$ cat src/rtl/mem_port_arb.sv
// Two-to-one round-robin arbiter sharing one single-beat memory port between
// instruction fetch (I) and load/store (D), with an order FIFO steering in-order responses.
module mem_port_arb #(
  parameter int C_BUS_SZ        = 32,
  parameter int C_ORDER_DEPTH_X = 2
) (
  input  logic                  clk_i,
  input  logic                  resetb_i,
  input  logic                  clk_en_i,
  output logic                  i_reqready_o,
  input  logic                  i_reqvalid_i,
  input  logic [1:0]            i_reqhpl_i,
  input  logic [C_BUS_SZ-1:0]   i_reqaddr_i,
  input  logic                  i_rspready_i,
  output logic                  i_rspvalid_o,
  output logic                  i_rsprerr_o,
  output logic [C_BUS_SZ-1:0]   i_rspdata_o,
  output logic                  d_reqready_o,
  input  logic                  d_reqvalid_i,
  input  logic [1:0]            d_reqhpl_i,
  input  logic [C_BUS_SZ-1:0]   d_reqaddr_i,
  input  logic                  d_reqwr_i,
  input  logic [C_BUS_SZ/8-1:0] d_reqbe_i,
  input  logic [C_BUS_SZ-1:0]   d_reqwdata_i,
  input  logic                  d_rspready_i,
  output logic                  d_rspvalid_o,
  output logic                  d_rsprerr_o,
  output logic [C_BUS_SZ-1:0]   d_rspdata_o,
  input  logic                  m_reqready_i,
  output logic                  m_reqvalid_o,
  output logic [1:0]            m_reqhpl_o,
  output logic [C_BUS_SZ-1:0]   m_reqaddr_o,
  output logic                  m_reqwr_o,
  output logic [C_BUS_SZ/8-1:0] m_reqbe_o,
  output logic [C_BUS_SZ-1:0]   m_reqwdata_o,
  output logic                  m_rspready_o,
  input  logic                  m_rspvalid_i,
  input  logic                  m_rsprerr_i,
  input  logic [C_BUS_SZ-1:0]   m_rspdata_i,
  output logic                  spurious_rsp_o
);

  localparam int DEPTH = 2 ** C_ORDER_DEPTH_X;

  // Handshakes: a transfer happens in a cycle where valid and ready are both high.
  // A valid request must be held, payload stable, until it is accepted; ready
  // may depend combinationally on valid (zero-latency acceptance).

  logic                       last_grant_q;
  logic                       lock_q;
  logic                       lock_src_q;
  logic                       spurious_q;
  logic [DEPTH-1:0]           order_q;
  logic [C_ORDER_DEPTH_X-1:0] wr_ptr_q;
  logic [C_ORDER_DEPTH_X-1:0] rd_ptr_q;
  logic [C_ORDER_DEPTH_X:0]   level_q;

  logic grant_any;
  logic grant_src;
  logic order_full;
  logic order_empty;
  logic head;
  logic sel_valid;
  logic push;
  logic pop;

  // Level never exceeds DEPTH, so its MSB alone marks a full FIFO.
  assign order_full  = level_q[C_ORDER_DEPTH_X];
  assign order_empty = (level_q == '0);
  assign head        = order_q[rd_ptr_q];

  always_comb begin
    grant_any = 1'b0;
    grant_src = 1'b0;
    if (lock_q) begin
      grant_any = 1'b1;
      grant_src = lock_src_q;
    end else if (i_reqvalid_i && !d_reqvalid_i) begin
      grant_any = 1'b1;
      grant_src = 1'b0;
    end else if (d_reqvalid_i && !i_reqvalid_i) begin
      grant_any = 1'b1;
      grant_src = 1'b1;
    end else if (i_reqvalid_i && d_reqvalid_i) begin
      grant_any = 1'b1;
      grant_src = ~last_grant_q;
    end
  end

  assign sel_valid    = grant_src ? d_reqvalid_i : i_reqvalid_i;
  assign m_reqvalid_o = grant_any & sel_valid & ~order_full;
  assign i_reqready_o = grant_any & ~grant_src & m_reqready_i & ~order_full;
  assign d_reqready_o = grant_any & grant_src & m_reqready_i & ~order_full;

  assign m_reqhpl_o   = grant_src ? d_reqhpl_i : i_reqhpl_i;
  assign m_reqaddr_o  = grant_src ? d_reqaddr_i : i_reqaddr_i;
  assign m_reqwr_o    = grant_src & d_reqwr_i;
  assign m_reqbe_o    = grant_src ? d_reqbe_i : '1;
  assign m_reqwdata_o = grant_src ? d_reqwdata_i : '0;

  assign m_rspready_o = ~order_empty & (head ? d_rspready_i : i_rspready_i);
  assign i_rspvalid_o = m_rspvalid_i & ~order_empty & ~head;
  assign d_rspvalid_o = m_rspvalid_i & ~order_empty & head;
  assign i_rsprerr_o  = m_rsprerr_i;
  assign d_rsprerr_o  = m_rsprerr_i;
  assign i_rspdata_o  = m_rspdata_i;
  assign d_rspdata_o  = m_rspdata_i;
  assign spurious_rsp_o = spurious_q;

  assign push = m_reqvalid_o & m_reqready_i;
  assign pop  = m_rspvalid_i & m_rspready_o;

  always_ff @(posedge clk_i or negedge resetb_i) begin
    if (!resetb_i) begin
      last_grant_q <= 1'b1;
      lock_q       <= 1'b0;
      lock_src_q   <= 1'b0;
      spurious_q   <= 1'b0;
      order_q      <= '0;
      wr_ptr_q     <= '0;
      rd_ptr_q     <= '0;
      level_q      <= '0;
    end else if (clk_en_i) begin
      if (push) begin
        order_q[wr_ptr_q] <= grant_src;
        wr_ptr_q          <= wr_ptr_q + 1'b1;
      end
      if (pop) begin
        rd_ptr_q <= rd_ptr_q + 1'b1;
      end
      case ({push, pop})
        2'b10:   level_q <= level_q + 1'b1;
        2'b01:   level_q <= level_q - 1'b1;
        default: level_q <= level_q;
      endcase
      // A presented but refused request pins the grant until it is taken.
      if (push) begin
        last_grant_q <= grant_src;
        lock_q       <= 1'b0;
      end else if (m_reqvalid_o) begin
        lock_q     <= 1'b1;
        lock_src_q <= grant_src;
      end
      if (m_rspvalid_i && order_empty) begin
        spurious_q <= 1'b1;
      end
    end
  end

endmodule

$ cat config.mk
export PLATFORM = ihp-sg13g2
export DESIGN_NAME = mem_port_arb
export DESIGN_NICKNAME = d
export VERILOG_FILES = /design/src/rtl/mem_port_arb.sv
export SDC_FILE = /design/constraint.sdc
export NUM_CORES = 1
export LEC_CHECK = 0
export BUFFER_PORTS_ARGS = -buffer_cell sg13g2_buf_2
export CORE_ASPECT_RATIO = 1.25
export CORE_MARGIN = 25
export CORE_UTILIZATION = 29
export CTS_BUF_LIST = sg13g2_buf_8
export CTS_CLUSTER_SIZE = 7
export DETAILED_ROUTE_END_ITERATION = 10
export HOLD_SLACK_MARGIN = 0.1
export PLACE_DENSITY = 0.79
export SYNTH_ARGS = -nofsm -noshare
export SYNTH_HDL_FRONTEND = slang
export SYNTH_SLANG_ARGS = --single-unit
$ cat constraint.sdc
create_clock -name clk_i -period 1.4 [get_ports clk_i]
set_clock_uncertainty 0.1 [all_clocks]
set_input_delay 0.35 -clock clk_i [delete_from_list [all_inputs] [get_ports clk_i]]
set_output_delay 0.35 -clock clk_i [all_outputs]
set_load 0.05 [all_outputs]
$ cat ihp-sg13g2_excerpts/config.mk
# Excerpt of ihp-sg13g2/config.mk
# A value set with ?= is a default, which the design's own settings replace.
export DONT_USE_CELLS += \
sg13g2_lgcp_1 \
sg13g2_sighold \
sg13g2_slgcp_1 \
sg13g2_dfrbp_2
export MIN_ROUTING_LAYER    ?= Metal2
export MAX_ROUTING_LAYER    ?= Metal5
$ cat ihp-sg13g2_excerpts/tech.lef
# Excerpt of ihp-sg13g2/lef/sg13g2_tech.lef
LAYER Metal2
  TYPE ROUTING ;
  DIRECTION VERTICAL ;
  PITCH 0.48 ;
  WIDTH 0.20 ;
END Metal2
LAYER Metal3
  TYPE ROUTING ;
  DIRECTION HORIZONTAL ;
  PITCH 0.42 ;
  WIDTH 0.20 ;
END Metal3
LAYER Metal4
  TYPE ROUTING ;
  DIRECTION VERTICAL ;
  PITCH 0.48 ;
  WIDTH 0.20 ;
END Metal4
LAYER Metal5
  TYPE ROUTING ;
  DIRECTION HORIZONTAL ;
  PITCH 0.42 ;
  WIDTH 0.20 ;
END Metal5
# Excerpt of ihp-sg13g2/lef/sg13g2_stdcell.lef
SITE CoreSite
  CLASS CORE ;
  SIZE 0.48 BY 3.78 ;
END CoreSite
$ cat ihp-sg13g2_excerpts/setRC.tcl
# Excerpt of ihp-sg13g2/setRC.tcl
# Resistance in kohm and capacitance in pF, per um of wire. Final timing uses extracted values instead.
set_layer_rc -layer Metal2 -resistance 2.53519E-03 -capacitance 1.69121E-04
set_layer_rc -layer Metal3 -resistance 1.54329E-03 -capacitance 1.82832E-04
set_layer_rc -layer Metal4 -resistance 6.31424E-04 -capacitance 1.66454E-04
set_layer_rc -layer Metal5 -resistance 6.84051E-04 -capacitance 8.57431E-05
set_wire_rc -signal -resistance 2.07259E-03 -capacitance 1.73072E-04
set_wire_rc -clock -resistance 2.48603E-03 -capacitance 1.44812E-04
$ cat ihp-sg13g2_excerpts/cells.lib
/* Excerpt of the cell library that the flow read, with its values unchanged. Cells: for some kinds
   of gate, the type with the most total area after synthesis of run 1. It also covers part of the
   worst setup path after layout of run 1. Some of that path's arcs have their delay table, in full.
   Where several tables fit an arc's edges, the slowest sets its delay; tables that set no delay on
   this path are left out. Other cells, attributes and tables are omitted. */
/* ihp-sg13g2/lib/sg13g2_stdcell_typ_1p20V_25C.lib */
library (sg13g2_stdcell_typ_1p20V_25C) {
  delay_model : table_lookup;
  capacitive_load_unit (1,pf);
  leakage_power_unit : "1pW";
  time_unit : "1ns";
  voltage_unit : "1V";
  nom_temperature : 25;
  nom_voltage : 1.2;
  operating_conditions (sg13g2_stdcell_typ_1p20V_25C) {
    process : 1;
    temperature : 25;
    voltage : 1.2;
  }
  lu_table_template (TIMING_DELAY_7x7ds1) {
    variable_1 : input_net_transition;
    variable_2 : total_output_net_capacitance;
  }
  cell (sg13g2_and2_1) {
    area : 9.072;
    cell_leakage_power : 137.61;
    pin (X) {
      direction : "output";
      function : "(A*B)";
    }
    pin (A) {
      direction : "input";
      capacitance : 0.00254256;
    }
    pin (B) {
      direction : "input";
      capacitance : 0.00253612;
    }
  }
  cell (sg13g2_buf_1) {
    area : 7.2576;
    cell_leakage_power : 110.317;
    pin (X) {
      direction : "output";
      function : "A";
    }
    pin (A) {
      direction : "input";
      capacitance : 0.00226339;
    }
  }
  cell (sg13g2_buf_16) {
    area : 45.36;
    pin (X) {
      direction : "output";
      function : "A";
      timing () {
        related_pin : "A";
        timing_sense : positive_unate;
        timing_type : combinational;
        cell_fall (TIMING_DELAY_7x7ds1) {
          index_1 ("0.0186, 0.0966, 0.174, 0.3294, 0.6408, 1.263, 2.5074");
          index_2 ("0.001, 0.3744, 0.624, 1.0368, 1.728, 2.88, 4.8");
          values ( \
            "0.0631229, 0.12956, 0.165312, 0.223308, 0.320019, 0.480939, 0.749005", \
            "0.100157, 0.167888, 0.203552, 0.261638, 0.358405, 0.519348, 0.78702", \
            "0.124746, 0.194519, 0.230303, 0.288416, 0.385101, 0.546034, 0.813954", \
            "0.160312, 0.234926, 0.270804, 0.328902, 0.425571, 0.586231, 0.854067", \
            "0.208986, 0.292811, 0.329244, 0.386726, 0.482565, 0.643289, 0.910704", \
            "0.26891, 0.367907, 0.406347, 0.464199, 0.560185, 0.719694, 0.985989", \
            "0.346639, 0.465055, 0.50836, 0.569306, 0.66554, 0.826143, 1.0922" \
          );
        }
      }
    }
    pin (A) {
      direction : "input";
      capacitance : 0.0170499;
    }
  }
  cell (sg13g2_dfrbpq_1) {
    area : 48.9888;
    cell_leakage_power : 510.516;
    pin (Q) {
      direction : "output";
      function : "IQ";
    }
    pin (CLK) {
      direction : "input";
      capacitance : 0.00276968;
    }
    pin (D) {
      direction : "input";
      capacitance : 0.00141962;
    }
    pin (RESET_B) {
      direction : "input";
      capacitance : 0.00508666;
    }
    ff (IQ,IQN) {
      clear : "RESET_B'";
      clocked_on : "CLK";
      next_state : "D";
    }
  }
  cell (sg13g2_mux2_1) {
    area : 18.144;
    cell_leakage_power : 246.339;
    pin (X) {
      direction : "output";
      function : "(!S*A0)+(S*A1)";
    }
    pin (A0) {
      direction : "input";
      capacitance : 0.00278055;
    }
    pin (A1) {
      direction : "input";
      capacitance : 0.00288461;
    }
    pin (S) {
      direction : "input";
      capacitance : 0.00505031;
    }
  }
  cell (sg13g2_mux2_2) {
    area : 19.9584;
    pin (X) {
      direction : "output";
      function : "(!S*A0)+(S*A1)";
      timing () {
        related_pin : "S";
        timing_sense : negative_unate;
        timing_type : combinational;
        when : "(A0 * !A1)";
        cell_fall (TIMING_DELAY_7x7ds1) {
          index_1 ("0.0186, 0.0966, 0.174, 0.3294, 0.6408, 1.263, 2.5074");
          index_2 ("0.001, 0.0468, 0.078, 0.1296, 0.216, 0.36, 0.6");
          values ( \
            "0.15996, 0.238554, 0.27659, 0.335951, 0.43254, 0.592519, 0.858846", \
            "0.193317, 0.272163, 0.310003, 0.369416, 0.466192, 0.626262, 0.892759", \
            "0.214624, 0.293276, 0.331283, 0.390525, 0.48729, 0.647503, 0.913652", \
            "0.245266, 0.323874, 0.36169, 0.42102, 0.517797, 0.677954, 0.944068", \
            "0.28999, 0.36845, 0.406695, 0.465923, 0.56268, 0.722743, 0.98889", \
            "0.352524, 0.431608, 0.469421, 0.528779, 0.62552, 0.785975, 1.05203", \
            "0.437078, 0.517357, 0.555379, 0.61486, 0.71183, 0.872073, 1.13843" \
          );
        }
      }
    }
    pin (A0) {
      direction : "input";
      capacitance : 0.00277208;
    }
    pin (A1) {
      direction : "input";
      capacitance : 0.00287527;
    }
    pin (S) {
      direction : "input";
      capacitance : 0.00504218;
    }
  }
}
* After elaboration in Yosys (flattened, before gate mapping)
Index checks and enable logic that the tools add are counted.
** Storage, ports and cells
- Flip-flop bits (word level) :: 15
- Output and inout port bits :: 144
** Cells by class
- $lt $le $gt $ge :: 3
- $add $sub $neg :: 4
- Reductions and logical operators :: 16
- Multiplexer cells :: 22
- Equality and inequality tests :: 2
- Bitwise logic cells :: 21
** Operator list (count)
- 32-bit 2-to-1 mux :: 2
- 1-bit bitwise AND :: 15
- 1-bit 2-to-1 mux :: 14
- 2-bit AND reduction :: 5
- 2-bit by 3-bit less-than comparator with 1-bit output, second input constant :: 2
- 1-bit NOT :: 6
- 3-bit one-hot mux with 2 select lines :: 1
- 1-bit logical AND :: 5
- 2-bit by 1-bit adder with 2-bit output, second input constant :: 2
- 4-bit bitwise mux :: 1
- 4-bit 2-to-1 mux :: 1
- 2-bit nonzero test :: 2
- 3-bit by 1-bit adder with 3-bit output, second input constant :: 1
- 3-bit zero test :: 1
- 3-bit AND reduction :: 1
- 3-bit by 1-bit subtractor with 3-bit output, second input constant :: 1
- 1-bit binary-select mux with 2-bit select :: 1
- 1-bit demux with 2-bit select :: 1
- 2-bit by 1-bit == test with 1-bit output, second input constant :: 1
- 2-bit == test, second input constant :: 1
- 2-bit by 1-bit greater-or-equal comparator with 1-bit output, second input constant :: 1
- 1-bit zero test :: 2
- 2-bit 2-to-1 mux :: 1

* Longest topological paths before layout
Gate-level depths: netlist of run 1.
- Word-level depth :: 12
- Mapped depth :: 6

* Worst setup path after synthesis of run 1
Ideal clock, no wire load.
- Kind :: input-to-output
- Start :: in i_reqvalid_i
- End :: out i_reqready_o
- Arrival :: 1.304 ns
- Stages :: 6
- Required time :: 0.950 ns
- Slack :: -0.354 ns
- Cells stage by stage :: inv_1 o21ai_1 o21ai_1 buf_4 buf_1 nor3_1
** Between the ends
- Cells in the longest elaborated chain, start to end :: 9
- Elaborated cells between the ends (all ways) :: 16
- Those cells by class :: mux (8); bitwise (4); reduce/logical (4)
** RTL lines
- start: declaration :: RTL line 11 : input logic i_reqvalid_i,
- 1-bit logical AND or 1-bit zero test (tied branches) :: RTL line 84, 81
- 1-bit 2-to-1 mux or 1-bit logical AND (tied branches) :: RTL line 84, 81
- 1-bit 2-to-1 mux :: RTL line 81 : end else if (d_reqvalid_i && !i_reqvalid_i) begin
- 1-bit 2-to-1 mux :: RTL line 78 : end else if (i_reqvalid_i && !d_reqvalid_i) begin
- 1-bit 2-to-1 mux :: RTL line 75 : if (lock_q) begin
- 1-bit NOT :: RTL line 92 : assign i_reqready_o = grant_any & ~grant_src & m_reqready_i & ~order_full;
- 1-bit bitwise AND * (3 in a row) :: RTL line 92
- end: declaration :: RTL line 10 : output logic i_reqready_o,
Every way passes the cells marked *; elsewhere a longest branch is shown, timed or not.

* Worst setup path after layout of run 1
- Start :: in i_reqvalid_i
- End :: out m_reqaddr_o[30]
** Between the ends
- Cells in the longest elaborated chain, start to end :: 6
- Elaborated cells between the ends (all ways) :: 9
- Those cells by class :: mux (5); reduce/logical (4)
** RTL lines
- 1-bit logical AND or 1-bit zero test (tied branches) :: RTL line 84, 81
- 1-bit 2-to-1 mux or 1-bit logical AND (tied branches) :: RTL line 84, 81
- 1-bit 2-to-1 mux :: RTL line 81
- 1-bit 2-to-1 mux * :: RTL line 78
- 1-bit 2-to-1 mux * :: RTL line 75
- 32-bit 2-to-1 mux * :: RTL line 96 : assign m_reqaddr_o = grant_src ? d_reqaddr_i : i_reqaddr_i;
- end: declaration :: RTL line 32 : output logic [C_BUS_SZ-1:0] m_reqaddr_o,
Marked as above.

* The excerpt's cells in the synthesized netlist of run 1
** Instances and area
- dfrbpq_1 :: count 15, area of all instances 734.8 um2
- mux2_1 :: count 37, area of all instances 671.3 um2
- buf_1 :: count 71, area of all instances 515.3 um2
- and2_1 :: count 35, area of all instances 317.5 um2
- mux2_2 :: count 2, area of all instances 39.9 um2
- other types (24) :: count 64, area of all instances 665.9 um2
- total :: count 224, area of all instances 2944.8 um2

* Cell delays on the worst setup path of the routed design of run 1
Loads are pin plus wire capacitance. Wire resistance can move a delay away from a plain table lookup.
** Start of the path
- Kind :: input-to-output
- Arrival at the input port :: 0.3500 ns
** Arcs
- buf_16 :: arc A -> X, transitions fall -> fall, wire delay to the input 0.0005 ns, input transition 0.0010 ns, fanout 2, load 0.0287 pF, cell delay 0.0596 ns, output arrival 0.4101 ns
- inv_8 :: arc A -> Y, transitions fall -> rise, wire delay to the input 0.0003 ns, input transition 0.0206 ns, fanout 1, load 0.0061 pF, cell delay 0.0186 ns, output arrival 0.4290 ns
- o21ai_1 :: arc A2 -> Y, transitions rise -> fall, wire delay to the input 0.0001 ns, input transition 0.0115 ns, fanout 1, load 0.0069 pF, cell delay 0.0618 ns, output arrival 0.4908 ns
- o21ai_1 :: arc A1 -> Y, transitions fall -> rise, wire delay to the input 0.0001 ns, input transition 0.0602 ns, fanout 2, load 0.0136 pF, cell delay 0.1712 ns, output arrival 0.6621 ns
- buf_8 :: arc A -> X, transitions rise -> rise, wire delay to the input 0.0002 ns, input transition 0.1643 ns, fanout 5, load 0.0665 pF, cell delay 0.1415 ns, output arrival 0.8038 ns
- buf_16 :: arc A -> X, transitions rise -> rise, wire delay to the input 0.0006 ns, input transition 0.0497 ns, fanout 5, load 0.0501 pF, cell delay 0.0805 ns, output arrival 0.8848 ns
- buf_16 :: arc A -> X, transitions rise -> rise, wire delay to the input 0.0012 ns, input transition 0.0271 ns, fanout 8, load 0.0485 pF, cell delay 0.0693 ns, output arrival 0.9554 ns
- mux2_2 :: arc S -> X, transitions rise -> fall, wire delay to the input 0.0006 ns, input transition 0.0257 ns, fanout 1, load 0.0137 pF, cell delay 0.1847 ns, output arrival 1.1407 ns
- buf_8 :: arc A -> X, transitions fall -> fall, wire delay to the input 0.0002 ns, input transition 0.0508 ns, fanout 1, load 0.0572 pF, cell delay 0.0976 ns, output arrival 1.2386 ns
** At the end point
- Arrival :: 1.2399 ns
- Required time :: 0.9500 ns
- Slack :: -0.2899 ns

==> results.cfg, run 1 <==
[status]
status = finished with violations
violations = setup timing

[yosys]
syn_area_mm2 = 0.002945
yosysTopAreaCellShare = 0.2495
synth_cell_types = 29
synth_cells = 224
yosysSeqAreaShare = 0.2495
avgSynthCellArea_um2 = 13.15
synth.area.top_cells = dfrbpq_1 (25%), mux2_1 (23%), buf_1 (17%)
synth_fp_nets = 371
ys_warn_count = 1
dominantRegCellSynth = dfrbpq_1
ys_seq_elements = 15
synth_top_area_cell = dfrbpq_1

[layout]
nNetsFinal = 542
drive_gt1_frac = 0.7843
utilization = 0.6403
syn_to_final_growth_pct = 112.8
layout_common_cells = buf_2 (122), buf_8 (86), mux2_2 (36)
diodes = 0
final_common_cell = buf_2
fin_cells = 394

[setup_path]
crit_required_ns = 0.95
crit_chain = buf_16, inv_8, o21ai_1, o21ai_1, buf_8, buf_16, buf_16, mux2_2, buf_8
cp.arrival_ns = 1.24
end_kind = output pin
crit_path_top_delay_cell = mux2_2
worst_setup_path_start_kind = input pin
max_stage_delay_ns = 0.18
crit_top_cell = buf_16
path_buf_inv = 6
worst_path_dominant_cell_family = buffers and inverters
rrSetupSlack_ns = 0.03
cp_max_fo = 8
crit_type = input pin to output pin

[power]
pwr-share-seq = 0.141
p_clk_frac = 0.054
p_leak_nw = 318.3
p_sw_mw = 2.883
power_mw = 7.097
cellPowerDensity_mw_per_mm2 = 1133
internal-power_mw = 4.214
vdd_ir_drop_max_mv = 8.608
switching_share = 0.4062
p_comb_frac = 0.805

[grt]
grt_max_degree = 9
antenna_found_initial = 0
grt_usage = 0.08285
grt_pass1_wl_mm = 19.71
grt_pass1_vias = 2201
grt.overflow.total = 0

[floorplanning]
chipWidth_um = 140.1
die_y_um = 162.7
taps = 0
core_mm2 = 0.009787
die_area_mm2 = 0.02279
rows = 29
initial_core_util = 0.3009
io_pins = 291

[placed_design]
dp_worst_setup_slack_ns = -0.4048
portBuffers = 191
dp_cells = 373
gp_congestion = 0.6611
dp_hpwl_mm = 10.92

[min_path]
min_path_type = flop to flop

[sta]
finalCritPeriodShare = 1.207
slew_headroom = 0.9343
rsz0062_at_grt = yes
setup_viol = 83
fin_tns_setup_ns = -16.78
worst_slack_ns = -0.2899
period_minus_slack_ns = 1.690
tightest_slew_ns = 0.1646
hold_viol_final = 0
drv_slew = 0
max_freq_mhz = 591.7
drv_fanout = 0

[cts]
cts_htree_levels = 2
cts_tree = built
cts_root_buf = buf_8
cts_buffer_depth = 2
numCtsBuffers = 5
clock_latency_ns = 0.14
clk_pin_slew_worst_paths_ns = 0.02
cts_num_sinks = 15

[route]
drt_pre_antenna_iters = 4
drc_errors = 0
drt_iter0_markers = 150
ant_nets = 0
vias_per_cell = 5.335
vias = 2102
routed_wl_mm = 14.73
wl_per_cell_um = 37.39

[flow_run]
maxCapViolCount = 0
-- metrics by stage --
stage / hold slack, ns / instance area, um^2
after floorplan: 0.1623 / 3153
after global placement: 0.1759 / 4674
after detailed placement: 0.1835 / 4674
after CTS: 0.1901 / 5906
after global routing: 0.2022 / 6267
final: 0.1866 / 6267
-- power by group through the flow --
stage	logic [mW]	clock network, mW	registers, mW
final	5.71	0.386	0.997
after global routing	5.95	0.413	1.02
after CTS	5.23	0.392	0.989
after detailed placement	4.01	0	0.991
after global placement	3.96	0	0.980
after floorplan	2.97	0	0.983
-- Yosys cell counts, types with 2 or more instances --
library cell / count
a21oi_1: 2
dfrbpq_1: 15
o21ai_1: 7
nand2_1: 5
nor2_1: 5
nor2_2: 2
inv_1: 4
mux2_1: 37
buf_4: 2
buf_1: 71
xnor2_1: 7
nand2_2: 2
nor2b_1: 3
nand3_1: 2
nor3_1: 5
nand2b_1: 7
mux2_2: 2
and2_1: 35
-- state kept, by name, indices dropped and copies added, names as in the netlist --
name	count
last_grant_q	1
spurious_rsp_o	1
rd_ptr_q	2
level_q	3
lock_src_q	1
lock_q	1
order_q	4
wr_ptr_q	2
-- final cells by class --
class                   count  area [um^2]
repair buffers            238         3551
flip-flops and latches     15        736.6
clock inverters             1        5.443
fillers                   452         3520
multi-input cells         131         1816
inverters                   4        39.92
clock buffers               5        117.9
-- repair_timing --
item	in CTS	in global routing
resized for setup	139	46
setup buffers	11	5
setup endpoints to repair	77	86
pin swaps	6	16
hold buffers	0	0
-- logic make-up after synthesis --
| logic type | share of synthesized area |
|---|---|
| and+or+nand+nor | 0.2292 |
| DFF | 0.2495 |
| AOI/OAI and AO/OA | 0.03204 |
| xor gates and xnor gates | 0.03943 |
| buffers and inverters | 0.1953 |
| muxes | 0.2545 |
-- worst paths after layout --
check	startpoint	to	cells after the start
max in group asynchronous	resetb_i	last_grant_q	2
min reg2reg	spurious_rsp_o	spurious_rsp_o	1
min in group asynchronous	resetb_i	spurious_rsp_o	1
min	spurious_rsp_o	spurious_rsp_o	1
max reg2reg	lock_src_q	level_q[0]	10
max	i_reqvalid_i	m_reqaddr_o[30]	9
-- per-layer routing --
metal	wire length [um]	track usage
Metal5	0	0
Metal4	469	0.002663
Metal3	6018	0.1170
Metal2	8242	0.2256
(Power assumes the default switching activity.)
==> inputs of run 2 (changes only) <==
Settings changed: CORE_MARGIN 25 to 20, RECOVER_POWER set to 100.
==> run 2 against run 1 <==
The run still ends with setup timing unresolved. Sequential share of layout area rose by 0.15 points. Final cell count grew 0.25%. Total power fell by 2.0%. Global-route usage grew 0.89 points. Largest cell class unchanged. Largest power group unchanged.
==> results.cfg, run 2 (synthesized netlist as in run 1, its figures left out) <==
[status]
status = finished with violations
violations = setup timing

[floorplanning]
die_area_mm2 = 0.01987
die_y_um = 152.7
rows = 29
io_pins = 291
chipWidth_um = 130.1
initial_core_util = 0.2993
taps = 0
core_mm2 = 0.009839

[cts]
numCtsBuffers = 5
clock_latency_ns = 0.14
cts_tree = built
cts_buffer_depth = 2
clk_pin_slew_worst_paths_ns = 0.02
cts_root_buf = buf_8
cts_htree_levels = 2
cts_num_sinks = 15

[layout]
fin_area_mm2 = 0.006173
biggestRegsByFlops = order_q: 4 flops, level_q: 3 flops
syn_to_final_growth_pct = 109.6
fin_cells = 395
largest_reg_flops = 4
diodes = 0
final_common_cell = buf_2
regMostFlops = order_q
layout_common_cells = buf_2 (117), buf_8 (80), mux2_2 (36)
seqCellArea_um2 = 734.8
nFillCells = 457
nNetsFinal = 543
drive_gt1_frac = 0.7620
multi_input_area_mm2 = 0.001811

[setup_path]
path_buf_inv = 6
max_stage_delay_ns = 0.19
crit_path_top_delay_cell = mux2_2
cp_num_cells = 9
crit_required_ns = 0.95
end_kind = output pin
worst_path_dominant_cell_family = buffers and inverters
crit_type = input pin to output pin
crit_chain = buf_16, inv_8, o21ai_1, o21ai_1, buf_2, buf_8, buf_16, mux2_2, buf_8
cp_max_fo = 6
cp.arrival_ns = 1.19
reg2reg_depth = 8
worst_setup_path_start_kind = input pin

[route]
vias = 2156
ant_nets = 0
drt_iter0_markers = 105
drt_pre_antenna_iters = 4
routed_wl_mm = 14.23
wl_per_cell_um = 36.03
drc_errors = 0
vias_per_cell = 5.458

[power]
p_leak_nw = 325.6
p_comb_frac = 0.800
p_sw_mw = 2.890
cellPowerDensity_mw_per_mm2 = 1127
p_clk_frac = 0.056
pwr-share-seq = 0.144
internal-power_mw = 4.064
vdd_ir_drop_max_mv = 8.999
switching_share = 0.4155

[sta]
setup_viol = 87
tightest_slew_ns = 0.2224
fin_tns_setup_ns = -16.70
slew_headroom = 0.9113
rsz0062_at_grt = yes
drv_fanout = 0
finalCritPeriodShare = 1.174
hold_viol_final = 0
worst_slack_ns = -0.2441
period_minus_slack_ns = 1.644
max_freq_mhz = 608.2
drv_slew = 0

[grt]
antenna_found_initial = 0
grt_pass1_vias = 2209
grt_usage = 0.09173
grt.overflow.total = 0
grt_max_degree = 9
grt_pass1_wl_mm = 19.23

[min_path]
min_path_type = flop to flop
hold_path_depth = 1

[flow_run]
maxCapViolCount = 0

[placed_design]
portBuffers = 191
dp_cells = 375
place_area_mm2 = 0.004645
dp_hpwl_mm = 9.902
gp_congestion = 0.6522
## run 2: cell count changes in the layout (fill, tap and decap cells not counted)
cell / previous run / this run
buf_16: 6 / 5
inv_8: 1 / 2
buf_2: 122 / 117
dfrbpq_2: 1 / 0
nand2b_2: 1 / 0
buf_8: 86 / 80
inv_4: 1 / 0
nand2b_1: 6 / 7
buf_1: 22 / 29
buf_4: 7 / 13
dfrbpq_1: 14 / 15
## run 2: layout make-up
type | instances | area share
Clock buffer | 5 | 0.01911
Clock inverter | 1 | 0.0008818
Inverter | 4 | 0.007643
Multi-Input combinational cell | 131 | 0.2934
Sequential cell | 15 | 0.1190
Timing Repair Buffer | 239 | 0.5600
## run 2: what timing repair did
item                                    in CTS  in global routing
pin swaps                                    5                  6
gates resized for setup                    155                 21
gates cloned                                 0                  0
setup buffers                                9                  5
hold buffers                                 0                  0
endpoints found under the setup margin      79                 82
## run 2: final timing paths
path	endpoint	slack, ns	start
worst min register to register	spurious_rsp_o	0.18	spurious_rsp_o
worst max-delay path	m_reqaddr_o[0]	-0.24	i_reqvalid_i
worst max register to register	level_q[2]	0.02	lock_src_q
max in group asynchronous	order_q[2]	0.45	resetb_i
min in group asynchronous	rd_ptr_q[0]	0.46	resetb_i
worst min-delay path	spurious_rsp_o	0.18	spurious_rsp_o
## run 2: routing by layer
layer	wire (um)	track usage
Metal5	0	0
Metal4	459	0.001429
Metal3	5417	0.1235
Metal2	8355	0.2614
## run 2: worst register-to-register path, stage by stage, from the launching register on
cell and delay, ns:
dfrbpq_1 0.18, buf_1 0.09, mux2_1 0.17, o21ai_1 0.16, buf_2 0.14, nor2_2 0.08, nor4_2 0.14, o21ai_1 0.10
xnor2_1 0.10
## run 2: power groups by stage
stage	sequential [mW]	combinational [mW]	clock (mW)
floorplan	0.983	2.97	0
global placement	0.979	3.88	0
detailed placement	0.989	3.92	0
CTS	0.986	5.29	0.393
global route	1.02	5.75	0.412
finish	0.999	5.57	0.389
## run 2: through the flow
stage	setup slack [ns]	util	total power, mW	hold slack (ns)
2_1_floorplan	-0.1136	-	3.950	0.1623
3_3_place_gp	-0.3180	0.4721	4.859	0.1731
3_5_place_dp	-0.3275	0.4721	4.913	0.1764
4_1_cts	-0.2216	0.6072	6.671	0.1842
5_1_grt	-0.2827	0.6273	7.184	0.1981
6_report	-0.2441	0.6273	6.954	0.1796
==> inputs of run 3 (changes only) <==
Settings changed: ABC_AREA set to 1, CORE_UTILIZATION 29 to 30, PLACE_DENSITY 0.79 to 0.81, SKIP_LAST_GASP set to 1.
==> run 3 against run 2 <==
The run still ends with setup timing unresolved. First-iteration DRC count fell by 21%. Via count up 2.1%. Flip-flop and latch count unchanged. Non-clock buffer count shrank 7. Core utilization is 2.5 points higher. Worst hold slack improved by 0.0079 ns. Worst setup slack better by 0.12 ns. Combinational power fell by 15%. Clock-buffer cell count did not move. Sequential power fell by 3.7%. Largest cell class unchanged. Largest power group unchanged.
==> results.cfg, run 3 <==
[floorplanning]
taps = 0
chipWidth_um = 129.6
initial_core_util = 0.3184
die_y_um = 152.0
core_mm2 = 0.009449
die_area_mm2 = 0.01969
rows = 28
io_pins = 291

[yosys]
synth_cell_types = 22
synth_commonest_cells = buf_1 (73), mux2_1 (34), nor2b_1 (33)
syn_area_mm2 = 0.003008
synth.area.top_cells = dfrbpq_1 (24%), mux2_1 (21%), buf_1 (18%)
synth_cells = 251
avgSynthCellArea_um2 = 11.99
yosysSeqAreaShare = 0.2443
synth_fp_nets = 398
yosysTopAreaCellShare = 0.2443
ys_warn_count = 1
ys_seq_elements = 15
yosysMostFrequentCell = buf_1
synth_top_area_cell = dfrbpq_1
dominantRegCellSynth = dfrbpq_1

[grt]
grt_usage = 0.09026
grt_pass1_wl_mm = 18.83
grt_max_degree = 9
grt_pass1_vias = 2244
grt.overflow.total = 0
antenna_found_initial = 0

[cts]
hold_buffers = 0
clk_pin_slew_worst_paths_ns = 0.02
cts_htree_levels = 2
cts_buffer_depth = 2
numCtsBuffers = 5
cts_tree = built
cts_num_sinks = 15
clock_latency_ns = 0.14
cts_root_buf = buf_8

[route]
ant_nets = 0
vias = 2201
routed-wl-metal3_mm = 5.515
routed_wl_mm = 13.85
wl_per_cell_um = 33.38
top_layer_used = Metal4
drc_errors = 0
wl_metal4_um = 558
vias_per_cell = 5.304
drt_pre_antenna_iters = 4
metal2_length_mm = 7.780
drt_iter0_markers = 83

[power]
p_leak_nw = 292.3
vdd_ir_drop_max_mv = 9.999
cellPowerDensity_mw_per_mm2 = 984.6
power_mw = 6.068

[layout]
drive_gt1_frac = 0.7084
final_common_cell = buf_2
utilization = 0.6523
biggestRegsByFlops = order_q: 4 flops, level_q: 3 flops
syn_to_final_growth_pct = 104.9
regMostFlops = order_q
largest_reg_flops = 4
nNetsFinal = 563
layout_common_cells = buf_2 (119), buf_8 (87), nor2b_2 (33)
diodes = 0

[setup_path]
crit_chain = buf_16, inv_8, nor2_2, nand2_2, nand2_2, buf_8, buf_16, mux2_2, buf_8
cp_num_cells = 9
r2r-end = wr_ptr_q[1]
critPathLaunch = d_reqvalid_i
max_stage_delay_ns = 0.19
worst_setup_path_start_kind = input pin
worst_path_dominant_cell_family = buffers and inverters
rrSetupSlack_ns = 0.01
crit_path_top_delay_cell = mux2_2
reg2reg_depth = 10
reg2reg_from = lock_q
crit_required_ns = 0.95
end_kind = output pin
cp-endpoint = m_reqaddr_o[11]
cp.arrival_ns = 1.07
crit_type = input pin to output pin
path_buf_inv = 5
cp_max_fo = 8

[sta]
max_freq_mhz = 657.4
tightest_slew_ns = 0.2320
hold_viol_final = 0
period_minus_slack_ns = 1.521
slew_headroom = 0.9075
drv_fanout = 0
setup_viol = 78
finalCritPeriodShare = 1.087
drv_slew = 0
worst_slack_ns = -0.1212
rsz0062_at_grt = yes

[placed_design]
gp_congestion = 0.6205
dp_worst_setup_slack_ns = -0.2076
portBuffers = 191
dp_hpwl_mm = 10.51

[min_path]
min_path_type = flop to flop

[flow_run]
maxCapViolCount = 0

[status]
violations = setup timing
status = finished with violations
## run 3: cell count changes in the layout (fill, tap and decap cells not counted), moves of 9 or more
| cell | change |
|---|---|
| and2_2 | -33 |
| nand3_1 | +11 |
| inv_1 | +11 |
| nand2_2 | +9 |
| nand2_1 | +13 |
| mux2_2 | -11 |
| nor2b_2 | +31 |
## run 3: logic make-up (layout without fill, tap and decap cells)
logic type / Yosys count / count (layout) / synth area share
and+or+nand+nor: 94 / 94 / 0.2732
buffers and inverters: 91 / 255 / 0.2135
muxes: 34 / 34 / 0.2051
DFF: 15 / 15 / 0.2443
AOI/OAI and AO/OA: 12 / 12 / 0.03981
xor gates and xnor gates: 5 / 5 / 0.02413
## run 3: timing repair
action                     4_1_cts  5_1_grt
pin swaps                        7        8
setup buffers                   11        9
gates resized for setup        168       25
setup endpoints to repair       76       85
## run 3: worst register-to-register path: stages (launching register included)
cell      delay [ns]
dfrbpq_1        0.21
nor2_2          0.08
nand2_2         0.06
buf_1           0.07
buf_2           0.07
nand3_1         0.04
nand3_1         0.16
nor2_2          0.17
nand3_1         0.17
buf_1           0.11
nand2b_1        0.03
## run 3: how the worst min path moves through the flow
stage / from / end / slack (ns) / depth (start not counted)
after floorplan: level_q[0] / level_q[0] / 0.17 / 1
after global placement: spurious_rsp_o / spurious_rsp_o / 0.17 / 1
after detailed placement: level_q[0] / level_q[0] / 0.19 / 1
after CTS: spurious_rsp_o / spurious_rsp_o / 0.19 / 1
after global routing: spurious_rsp_o / spurious_rsp_o / 0.20 / 1
final: spurious_rsp_o / spurious_rsp_o / 0.19 / 1
## run 3: power breakdown
part | switching [mW] | internal, mW
combinational | 2.38 | 2.34
clock | 0.123 | 0.264
sequential | 0.102 | 0.860
## run 3: layer usage
| layer | GRT usage | vias to the layer above |
|---|---|---|
| Metal1 | - | 1078 |
| Metal2 | 0.2361 | 1049 |
| Metal3 | 0.1289 | 74 |
| Metal4 | 0.006694 | 0 |
| Metal5 | 0 | - |
## run 3: layout make-up
class	count	area, um^2
flip-flops and latches	15	736.6
clock inverters	1	5.443
multi-input cells	145	1838
inverters	17	114.3
repair buffers	232	3351
clock buffers	5	117.9
fillers	458	3286
## run 3: per-stage QoR
step,area [um^2],hold WS [ns],instances,setup TNS [ns]
2_1_floorplan,3179,0.1668,251,-4.735
3_5_place_dp,4661,0.1860,393,-13.52
3_3_place_gp,4661,0.1736,393,-11.49
6_report,6164,0.1875,415,-6.257
5_1_grt,6164,0.2014,415,-10.04
4_1_cts,5988,0.1919,409,-5.880
